### src/rtl/btn_debounce.sv
// ============================================================================
// btn_debounce
//
// Two-channel push-button debouncer.
//
// Each channel works on its own and follows the same steps:
//   1. The raw active-low button input goes through a two-flop synchronizer.
//   2. The synchronized value is inverted to give a sample s (1 = pressed).
//   3. A counter counts the consecutive clock edges on which s disagrees with
//      the debounced level.
//   4. The debounced level takes the new value only after DEBOUNCE_CYCLES such
//      edges in a row. One agreeing edge restarts the count from zero.
//
// Press and release pulses come from an edge detector on the registered level.
// Each pulse is high for exactly one cycle.
//
// Parameters
//   DEBOUNCE_CYCLES  consecutive disagreeing edges needed to accept a change.
//                    Must be 2 or more.
//   CNT_WIDTH        width of each debounce counter.
//                    Must satisfy 2**CNT_WIDTH > DEBOUNCE_CYCLES.
//
// Ports
//   clk          rising-edge clock for all logic
//   rst          synchronous, active-high reset
//   btn1_n       raw asynchronous button 1, active-low (0 = pressed)
//   btn2_n       raw asynchronous button 2, active-low (0 = pressed)
//   btn_level    debounced state, active-high
//                (bit 0 = button 1, bit 1 = button 2)
//   btn_press    one-cycle pulse per bit when the debounced level goes 0 -> 1
//   btn_release  one-cycle pulse per bit when the debounced level goes 1 -> 0
// ============================================================================
module btn_debounce #(
    parameter int DEBOUNCE_CYCLES = 16,
    parameter int CNT_WIDTH       = 16
) (
    input  logic       clk,
    input  logic       rst,
    input  logic       btn1_n,
    input  logic       btn2_n,
    output logic [1:0] btn_level,
    output logic [1:0] btn_press,
    output logic [1:0] btn_release
);

    // Counter value on the last disagreeing edge before a change is accepted.
    localparam logic [CNT_WIDTH-1:0] CNT_LAST = CNT_WIDTH'(DEBOUNCE_CYCLES - 1);
    localparam logic [CNT_WIDTH-1:0] CNT_ONE  = CNT_WIDTH'(1);

    logic [1:0]           raw_n;    // {btn2_n, btn1_n}
    logic [1:0]           sync1;    // first synchronizer stage (active-low)
    logic [1:0]           sync2;    // second synchronizer stage (active-low)
    logic [1:0]           sample;   // synchronized and inverted, 1 = pressed
    logic [1:0]           level_q;  // btn_level delayed by one cycle, for edges
    logic [CNT_WIDTH-1:0] cnt [2];  // one debounce counter per channel

    assign raw_n  = {btn2_n, btn1_n};
    assign sample = ~sync2;

    // NOTE: every register in this block uses non-blocking assignments.
    // All right-hand sides then see the values from before the clock edge.
    // Because of this, the pulse logic below reads the old btn_level even
    // though btn_level is updated later in the same block.
    always_ff @(posedge clk) begin
        if (rst) begin
            // NOTE: the counters are cleared explicitly along with all other
            // state. This throws away a partial count, and nothing stays
            // unknown after reset.
            sync1       <= 2'b11;
            sync2       <= 2'b11;
            cnt[0]      <= '0;
            cnt[1]      <= '0;
            btn_level   <= 2'b00;
            level_q     <= 2'b00;
            btn_press   <= 2'b00;
            btn_release <= 2'b00;
        end else begin
            sync1 <= raw_n;
            sync2 <= sync1;

            // The pulses use the level from one cycle back. So a press shows up
            // one cycle after btn_level rises. A reset on the accepting edge
            // clears level_q and btn_level together, so no pulse follows it.
            level_q     <= btn_level;
            btn_press   <= btn_level & ~level_q;
            btn_release <= ~btn_level & level_q;

            for (int i = 0; i < 2; i++) begin
                if (sample[i] == btn_level[i]) begin
                    // The sample agrees with the level: restart the count.
                    cnt[i] <= '0;
                end else if (cnt[i] == CNT_LAST) begin
                    // This is the DEBOUNCE_CYCLES-th disagreeing edge in a row:
                    // accept the change and clear the counter.
                    btn_level[i] <= sample[i];
                    cnt[i]       <= '0;
                end else begin
                    // The counter stops at CNT_LAST and never wraps.
                    cnt[i] <= cnt[i] + CNT_ONE;
                end
            end
        end
    end

endmodule
### config.mk
export PLATFORM = asap7
export DESIGN_NAME = btn_debounce
export DESIGN_NICKNAME = d
export VERILOG_FILES = /design/src/rtl/btn_debounce.sv
export SDC_FILE = /design/constraint.sdc
export NUM_CORES = 1
export LEC_CHECK = 0
export BUFFER_PORTS_ARGS = -buffer_cell BUFx3_ASAP7_75t_R
export CAP_MARGIN = 25
export CORE_ASPECT_RATIO = 1.75
export CORE_MARGIN = 1
export CORE_UTILIZATION = 45
export CORNER = BC
export DETAILED_ROUTE_END_ITERATION = 16
export PLACE_DENSITY = 0.65
export SYNTH_ARGS = -nofsm -noshare
export SYNTH_HDL_FRONTEND = slang
export SYNTH_SLANG_ARGS = --single-unit
### constraint.sdc
# times in ps, capacitances in fF
create_clock -name clk -period 422 [get_ports clk]
set_input_delay 63.3 -clock clk [delete_from_list [all_inputs] [get_ports clk]]
set_output_delay 63.3 -clock clk [all_outputs]
set_load 1 [all_outputs]
# --- Yosys cells after proc, flatten, opt, wreduce, memory -nomap -nowiden ---
# Memories as Yosys holds them, arrays and structs flattened.
# Cells that the tools add are included.
classes:
  muxes: 30
  eq_ne: 4
  add_sub_neg: 2
  reduce_logical: 2
  n_bitwise: 13
op_table:
  columns: ["op", "count"]
  rows:
  - ["$mux 16", 6]
  - ["$add 16x1->16 const B", 2]
  - ["$eq 16x4->1 const B", 2]
  - ["$mux 1", 24]
  - ["$not 2->2", 3]
  - ["$or 1x1->1", 6]
  - ["$and 2x2->2", 2]
  - ["$reduce_and 2->1", 2]
  - ["$eq 1x1->1", 2]
  - ["$not 1->1", 2]
totals:
  wordCells: 59
  memories: 1
  ff_bits: 12
  mem_bits_rw: 32
mem_list:
  columns: ["name", "depth", "width", "rd", "rd_ports_with_merged_regs", "write_ports", "line", "source"]
  rows:
  - ["cnt", 2, 16, 2, 0, 2, "55", "logic [CNT_WIDTH-1:0] cnt [2];"]

# --- Longest topological paths before layout ---
# Gate-level depths: netlist of run 1.
depth:
  depth_word: 8
  depth_mapped: 7
  ltp_nobuf: 4

# --- Least setup slack after synthesis of run 1 ---
# No wires, ideal clock.
synth_path:
  kind: "input to register"
  start: "in rst"
  end: "mem cnt[1][8]"
  cell_stages: 6
  path_slack_ps: 222.9
  arrival_ps: 183.8
  n_path_buf: 2
  path_cell_list: "BUFx2 -> INVx1 -> AND2x2 -> OA31x2 -> BUFx3 -> AND3x1"
synth_lines:
  columns: ["item", "line", "source"]
  rows:
  - ["start: declaration", "38", "input logic rst,"]
  - ["end: declaration", "55", null]

==> results.cfg, run 1 <==
[floorplanning]
io_pins = 10
fp.coreArea_um2 = 58.3
num_rows = 37
chipHeight_um = 12.3
die_area_um2 = 96.6
initial_core_util_pct = 46.6
die_w_um = 7.87

[synth]
synthCells = 188
synthTopCellsByArea = DFFHQNx1 (47%), AND3x1 (6.4%), OAI21x1 (5.6%)
syn_area_per_cell_um2 = 0.144
synthSimpleGateAreaFrac_pct = 31.5
synth_top_area_share_pct = 47.3
yosys.area_share.xor_xnor_pct = 5.91
ys_seq_elements = 44
synth_compound_area_share_pct = 9.72
synth_comb_area_leader = simple AND/OR/NAND/NOR gates
synth_most_common_cell = DFFHQNx1
ys_seq_area_share_pct = 47.3
synth_cell_types = 24
syn_nets = 192
yosys-top-cells-count = DFFHQNx1 (44), AND3x1 (20), INVx1 (15), OAI21x1 (13), NAND2x1 (12)
ys.warnings.count = 1
syn-cell-area_um2 = 27.1
async_flop_share_pct = 0
synth_top_flop_cell = DFFHQNx1
synthAdderAreaFrac_pct = 0
synth.largest_area_cell = DFFHQNx1

[clock_network]
cts_max_path_buffers = 2
clock-root-buffer = BUFx2
cts.repair.resized = 0
cts_tree = done
clk_pin_slew_ps = 34
cts-htree-levels = 2
clk_latency_ps = 42
cts_setup_buffers = 0
cts_buffers = 5
clock-sinks = 44
cts_hold_buf = 0

[power]
combPwrFrac_pct = 1.7
ir_drop_mv = 4.77
power_switching_uw = 60.5
swShare_pct = 22.3
cellLeakagePower_nw = 17.8
power.density_nw_per_um2 = 8970
internal_power_uw = 211
p_clk_share_pct = 40.1
p_seq_share_pct = 58.1

[global_routing]
overflow = 0
grt_pass1_vias = 1585
grt_max_degree = 17
grt_usage_pct = 5.31
grt_first_pass_wirelength_um = 661

[status]
status = completed

[drt]
vias_per_cell = 5.82
ant_nets = 0
drt_iter0_markers = 76
wl_m4_um = 18
routedWlPerCell_um = 1.39
wl_um = 375
dr.pass1.iters = 2
wl_m3_um = 206
drcViolationCount = 0
m2Wirelength_um = 138
via_count = 1571

[worst_setup_path]
arrival_ps = 245
crit_path_start_kind = register
critPathCaptureType = register
worstSetupPathType = register to register
worstPathMaxFanout = 8
crit_required_ps = 456

[timing]
timing.final.hold_violations = 0
rsz0062_at_grt = false
fin_skew_ps = 4.54
timing.hold.ws_ps = 28.4
min_period_over_period_pct = 49.9
fin_crit_ps = 211
worst_slew_pin_slew_ps = 81.6
max-slew-margin-rel_pct = 74.5
fmax_mhz = 4750
maxSlewViolCount = 0
setup_tns_ps = 0
setup_viol = 0

[final_layout]
fillers = 308
syn2layout_area_growth_pct = 11.3
fin_util_pct = 51.9
drive_above_1_share_pct = 28.1
nNetsFinal = 199
multi_input_area_um2 = 12.8
num_antenna_cells = 0
seqCellArea_um2 = 12.8

[placement]
gp_congestion = 0.481
port_buffers = 9
dpl.hpwl_um = 278

[worst_hold_path]
hold_class = input port to register

[flow_run]
cap_violations = 0
stage by stage:
stage / instances / setup WS (ps) / area [µm²] / power, mW
after floorplan: 188 / 223 / 27.1 / 0.168
after detailed placement: 262 / 212 / 29.2 / 0.169
after CTS: 270 / 211 / 30.2 / 0.273
after global placement: 262 / 214 / 29.2 / 0.168
final: 270 / 211 / 30.2 / 0.271
after global routing: 270 / 206 / 30.2 / 0.278
sequential cells by signal, indices dropped and copies added, names as in the netlist:
signal       count
btn_level        2
btn_press        2
btn_release      2
cnt             32
level_q          2
sync1            2
sync2            2
layout by cell type, fill, tap and decap left out, types with 2 or more instances in the layout:
cell      Yosys  routed
NOR3x1        3       3
NAND2x1      12      12
OR5x1         6       6
AND3x1       20      20
OR3x1        10      10
XOR2x2        7       7
AND2x2       11      11
OR2x2         5       5
INVx1        15      15
BUFx2         3       5
OA211x2       7       7
OR3x2         2       2
DFFHQNx1     44      44
OR4x1         8       8
OAI21x1      13      13
BUFx3         4       9
XNOR2x2       3       3
AND4x1        7       7
NOR2x1        2       2
kinds of logic (layout without fill, tap and decap cells):
group	count (synthesis)	count (layout)
and+or+nand+nor	88	88
DFF	44	44
buffers and inverters	24	32
AOI/OAI and AO/OA	22	22
xor gates and xnor gates	10	10
critical path, stage by stage, from the launching register on:
cell	delay [ps]
DFFHQNx1	57
OR5x1	49
OR4x1	50
XOR2x2	32
AND2x2	14
final timing paths:
check / startpoint / endpoint / slack [ps] / cells after the start
setup / recovery: cnt[0][0]$_SDFF_PN0_ / cnt[0][11]$_SDFF_PN0_ / 211 / 4
hold / removal: rst / level_q[0]$_SDFF_PP0_ / 28 / 2
setup reg to reg: cnt[0][0]$_SDFF_PN0_ / cnt[0][11]$_SDFF_PN0_ / 211 / 4
hold reg to reg: sync1[1]$_SDFF_PP1_ / sync2[1]$_SDFF_PP1_ / 29 / 1
area by class of cell:
type,instances,area share (%)
tap,74,7.14
sequential,44,42.5
multi-input combinational,120,42.4
inverter,15,2.17
timing repair buffer,9,2.60
clock inverter,2,0.627
clock buffer,6,2.65
layer usage:
| metal | global-route usage [%] | vias to the layer above | part of all wire (%) |
|---|---|---|---|
| M7 | 0 | - | 0 |
| M4 | 2.00 | 15 | 4.8 |
| M1 | - | 670 | - |
| M3 | 11.2 | 36 | 55 |
| M2 | 10.5 | 850 | 37 |
| M6 | 0 | 0 | 0 |
| M5 | 2.21 | 0 | 3.2 |
power groups by stage:
stage,logic (mW),registers [mW],clock network (mW)
after floorplan,0.00434,0.164,0
after global placement,0.00462,0.164,0
after detailed placement,0.00468,0.164,0
after CTS,0.00470,0.158,0.111
after global routing,0.00489,0.158,0.115
final,0.00466,0.158,0.109
Note: power is estimated with default switching activity, not from simulation.
==> run 2, diff against run 1 <==
==> constraint.sdc (replaced) <==
# times in ps, capacitances in fF
create_clock -name clk -period 210 [get_ports clk]
set_input_delay 31.5 -clock clk [delete_from_list [all_inputs] [get_ports clk]]
set_output_delay 31.5 -clock clk [all_outputs]
set_load 1 [all_outputs]
==> run 2 against run 1 <==
  * Core utilization grew 2.8 points
  * Hold slack got worse by 20 ps
  * Cell count grew 7.0%
  * Maximum frequency up 8.4%
  * Power is 100% higher
  * Worst setup slack worse by 200 ps
  * Sequential share of layout area down 2.2 points
  * Clock skew shrank 0.15 ps
  * Via count up 6.2%
  * Non-clock buffer count rose by 19
  * Global-route usage rose by 0.73 points
  * Largest cell class unchanged
==> results.cfg, run 2 (synthesis results as in run 1) <==
[status]
status = completed

[final_layout]
final_cell_mix = DFFHQNx1 (44), BUFx3 (25), AND3x1 (20)
largest_reg_flops = 32
syn2layout_area_growth_pct = 17.3
num_antenna_cells = 0
nNetsFinal = 218
max_flop_register = cnt
fin_util_pct = 54.7
fin_cells = 289
drive_above_1_share_pct = 34.4
mostFrequentLayoutCell = DFFHQNx1
design_area_um2 = 31.8

[timing]
fmax_mhz = 5150
worst_slew_pin_slew_ps = 54.0
timing.hold.ws_ps = 8.35
fin_skew_ps = 4.39
max-slew-margin-rel_pct = 83.1
rsz0062_at_grt = false
min_period_over_period_pct = 92.5
setup_tns_ps = 0
finalWorstSetupSlack_ps = 15.7
fin_crit_ps = 194
timing.final.hold_violations = 0
maxSlewViolCount = 0
setup_viol = 0

[clock_network]
cts-htree-levels = 2
cts_tree = done
clk_pin_slew_ps = 34
cts_max_path_buffers = 2
cts_setup_buffers = 0
clock-sinks = 44
clk_latency_ps = 43
cts.repair.resized = 0
clock-root-buffer = BUFx2
cts_buffers = 5
cts_hold_buf = 3

[drt]
ant_nets = 0
wl_um = 417
wl_m4_um = 14
drt_iter0_markers = 33
dr.pass1.iters = 2
vias_per_cell = 5.78
drcViolationCount = 0
m2Wirelength_um = 142
via_count = 1669
wl_m3_um = 246
routedWlPerCell_um = 1.44

[worst_hold_path]
hold_class = input port to register

[global_routing]
grt_first_pass_wirelength_um = 745
overflow = 0
grt_pass1_vias = 1758
grt_usage_pct = 6.04
grt_max_degree = 16

[placement]
dpl.hpwl_um = 321
post_dp_cell_area_um2 = 30.6
dpl.cell_count = 278
pre_cts_ws_ps = 17.4
gp_congestion = 0.486
port_buffers = 9

[power]
cellLeakagePower_nw = 20.2
ir_drop_mv = 10.4
power.density_nw_per_um2 = 17200
fin_total_pwr_uw = 549

[floorplanning]
chipHeight_um = 12.3
num_rows = 37
die_w_um = 7.87
initial_core_util_pct = 46.6
die_area_um2 = 96.6
io_pins = 10
fp.coreArea_um2 = 58.3

[worst_setup_path]
worstSetupPathType = register to register
crit_required_ps = 244
crit_path_start_kind = register
arrival_ps = 228
critPathCaptureType = register
worstPathMaxFanout = 4

[flow_run]
cap_violations = 0
run 2: changes by cell type in the layout (fill, tap and decap cells not counted), sizes merged:
cell,before,now
BUF,15,34
run 2: critical path, stage by stage (launching register included):
cell	delay, ps
DFFHQNx1	52
OR5x1	43
BUFx3	20
OR4x1	37
OAI21x1	12
OA211x2	20
run 2: area by class of cell:
cell class	count	area [µm²]
Clock buffer	6	0.802
Timing Repair Buffer	28	2.41
Sequential cell	44	12.8
Clock inverter	2	0.190
Fill cell	292	26.4
Tap cell	74	2.16
Inverter	15	0.656
Multi-Input combinational cell	120	12.8
run 2: where the power goes:
group | leakage, nW | switching [mW] | internal, mW
Sequential | 7.14 | 0.00113 | 0.315
Combinational | 12.3 | 0.00594 | 0.00665
Clock | 0.821 | 0.116 | 0.104
run 2: worst paths after layout:
| path | cells past startpoint | end | from | slack, ps |
|---|---|---|---|---|
| setup / recovery | 5 | cnt[0][14]$_SDFF_PN0_ | cnt[0][2]$_SDFF_PN0_ | 16 |
| hold / removal | 3 | level_q[1]$_SDFF_PP0_ | rst | 8 |
| setup reg to reg | 5 | cnt[0][14]$_SDFF_PN0_ | cnt[0][2]$_SDFF_PN0_ | 16 |
| hold reg to reg | 1 | sync2[1]$_SDFF_PP1_ | sync1[1]$_SDFF_PP1_ | 32 |
run 2: per-layer routing:
| metal | part of all wire [%] | up-vias | GRT usage, % |
|---|---|---|---|
| M5 | 3.1 | 0 | 2.51 |
| M7 | 0 | - | 0 |
| M3 | 59 | 37 | 13.9 |
| M2 | 34 | 911 | 11.0 |
| M6 | 0 | 0 | 0 |
| M1 | - | 708 | - |
| M4 | 3.4 | 13 | 1.60 |
==> run 3, diff against run 2 <==
--- a/config.mk
+++ b/config.mk
@@ -5,14 +5,17 @@
 export SDC_FILE = /design/constraint.sdc
 export NUM_CORES = 1
 export LEC_CHECK = 0
+export ABC_AREA = 1
 export BUFFER_PORTS_ARGS = -buffer_cell BUFx3_ASAP7_75t_R
 export CAP_MARGIN = 25
 export CORE_ASPECT_RATIO = 1.75
 export CORE_MARGIN = 1
 export CORE_UTILIZATION = 45
 export CORNER = BC
+export CTS_BUF_LIST = BUFx16f_ASAP7_75t_R
 export DETAILED_ROUTE_END_ITERATION = 16
-export PLACE_DENSITY = 0.65
+export MAX_ROUTING_LAYER = M5
+export PLACE_DENSITY = 0.64
 export SYNTH_ARGS = -nofsm -noshare
 export SYNTH_HDL_FRONTEND = slang
 export SYNTH_SLANG_ARGS = --single-unit
==> run 3 against run 2 <==
  * Global-route usage grew 0.88 points
  * Non-clock buffer count shrank 15
  * Power grew 28%
  * Clock skew shrank 2.1 ps
  * Die area grew 24%
==> results.cfg, run 3 <==
[synth]
synth_top_flop_cell = DFFHQNx1
synth_cell_types = 25
ys_seq_elements = 44
ys_seq_area_share_pct = 36.1
ys.warnings.count = 1
syn_area_per_cell_um2 = 0.137
syn-cell-area_um2 = 35.5
synthCells = 260
synthTopCellsByArea = DFFHQNx1 (36%), NOR2x1 (14%), NAND2x1 (8.4%)
synth.largest_area_cell = DFFHQNx1
synth_most_common_cell = NOR2x1
synth_top_area_share_pct = 36.1
async_flop_share_pct = 0
syn_nets = 264
yosys-top-cells-count = NOR2x1 (56), DFFHQNx1 (44), NAND2x1 (34), AOI21x1 (15)

[flow_run]
cap_violations = 0

[clock_network]
cts_setup_buffers = 0
clk_latency_ps = 32
clock-sinks = 44
clock-root-buffer = BUFx16f
cts_buffers = 5
cts.repair.resized = 0
cts_max_path_buffers = 2
clk_pin_slew_ps = 10
cts_tree = done
cts_hold_buf = 0
cts-htree-levels = 2

[placement]
gp_congestion = 0.538
port_buffers = 9
dpl.hpwl_um = 370
dpl.cell_count = 347

[final_layout]
final_cell_mix = NOR2x1 (56), DFFHQNx1 (44), NAND2x1 (34)
largest_reg_flops = 32
max_flop_register = cnt
mostFrequentLayoutCell = NOR2x1
fin_util_pct = 51.1
num_antenna_cells = 0
syn2layout_area_growth_pct = 10.9
fin_cells = 355
drive_above_1_share_pct = 22.3
nNetsFinal = 272
fillers = 411

[global_routing]
grt_first_pass_wirelength_um = 823
grt_pass1_vias = 1934
grt_max_degree = 17
overflow = 0
grt_usage_pct = 6.93

[power]
ir_drop_mv = 7.11
power.density_nw_per_um2 = 17800
fin_total_pwr_uw = 701
cellLeakagePower_nw = 22.3

[floorplanning]
die_area_um2 = 120
chipHeight_um = 13.8
num_rows = 43
fp.coreArea_um2 = 77.1
initial_core_util_pct = 46.1
io_pins = 10
die_w_um = 8.72

[worst_setup_path]
max_stage_delay_ps = 46
critPathCaptureType = register
crit_slowest_cell = DFFHQNx1
crit_path_start_kind = register
path_cells = NOR2x2, AND2x4, NAND2x2, OAI21x1, BUFx3, AOI21x1
worstSetupPathType = register to register
arrival_ps = 196
worstPathMaxFanout = 16
crit_required_ps = 230

[timing]
timing.final.hold_violations = 0
setup_viol = 0
fmax_mhz = 5670
max-slew-margin-rel_pct = 80.3
worst_slew_pin_slew_ps = 63.1
fin_skew_ps = 2.31
maxSlewViolCount = 0
min_period_over_period_pct = 84.0
setup_tns_ps = 0
rsz0062_at_grt = false
fin_crit_ps = 176

[drt]
wl_m4_um = 10
m2Wirelength_um = 161
drcViolationCount = 0
wl_um = 475
drt_iter0_markers = 12
vias_per_cell = 5.33
routedWlPerCell_um = 1.34
ant_nets = 0
dr.pass1.iters = 3
wl_m3_um = 288
via_count = 1893
dr.max_layer_used = M5

[worst_hold_path]
hold_class = input port to register

[status]
status = completed
## run 3: final cells by class
cell class / count / area (µm²) / area share (%)
multi-input combinational: 188 / 20.3 / 51.5
sequential: 44 / 12.8 / 32.6
tap: 86 / 2.51 / 6.37
clock buffer: 5 / 1.60 / 4.07
timing repair buffer: 13 / 1.14 / 2.89
inverter: 16 / 0.744 / 1.89
clock inverter: 3 / 0.277 / 0.703
## run 3: final timing paths
path,slack (ps),from,depth (start not counted),endpoint
max,34,cnt[0][0]$_SDFF_PN0_,6,cnt[0][9]$_SDFF_PN0_
min,11,rst,2,level_q[0]$_SDFF_PP0_
max reg2reg,34,cnt[0][0]$_SDFF_PN0_,6,cnt[0][9]$_SDFF_PN0_
min reg2reg,30,sync1[1]$_SDFF_PP1_,1,sync2[1]$_SDFF_PP1_
## run 3: kinds of logic after synthesis
family / share of synthesized area (%)
and+or+nand+nor: 42.0
buffers and inverters: 6.77
DFF: 36.1
xor gates and xnor gates: 4.51
AOI/OAI and AO/OA: 10.6
## run 3: stage by stage
step	setup slack [ps]	hold WS, ps	cell area (µm²)
4_1_cts	33.7	11.2	39.4
3_5_place_dp	35.2	31.0	37.5
3_3_place_gp	37.8	30.6	37.5
6_report	33.6	11.5	39.4
2_1_floorplan	37.6	30.4	35.5
5_1_grt	24.2	11.0	39.4
## run 3: power breakdown
group | switching, mW | internal, mW
Combinational | 0.00712 | 0.00446
Clock | 0.142 | 0.227
Sequential | 0.00162 | 0.319
## run 3: critical path: cells and delay by family, from the launching register on
family	cells	cell delay, ps
buffers and inverters	1	31
AND/OR/NAND/NOR	3	55
AO/OA/AOI/OAI	2	24
flip-flops	1	46
## run 3: metal layers
metal  global-route usage, %  vias up
M4                      1.16       14
M2                      8.98     1023
M1                         -      831
M7                         -        -
M3                      12.9       25
M5                      2.30        0
M6                         -        0
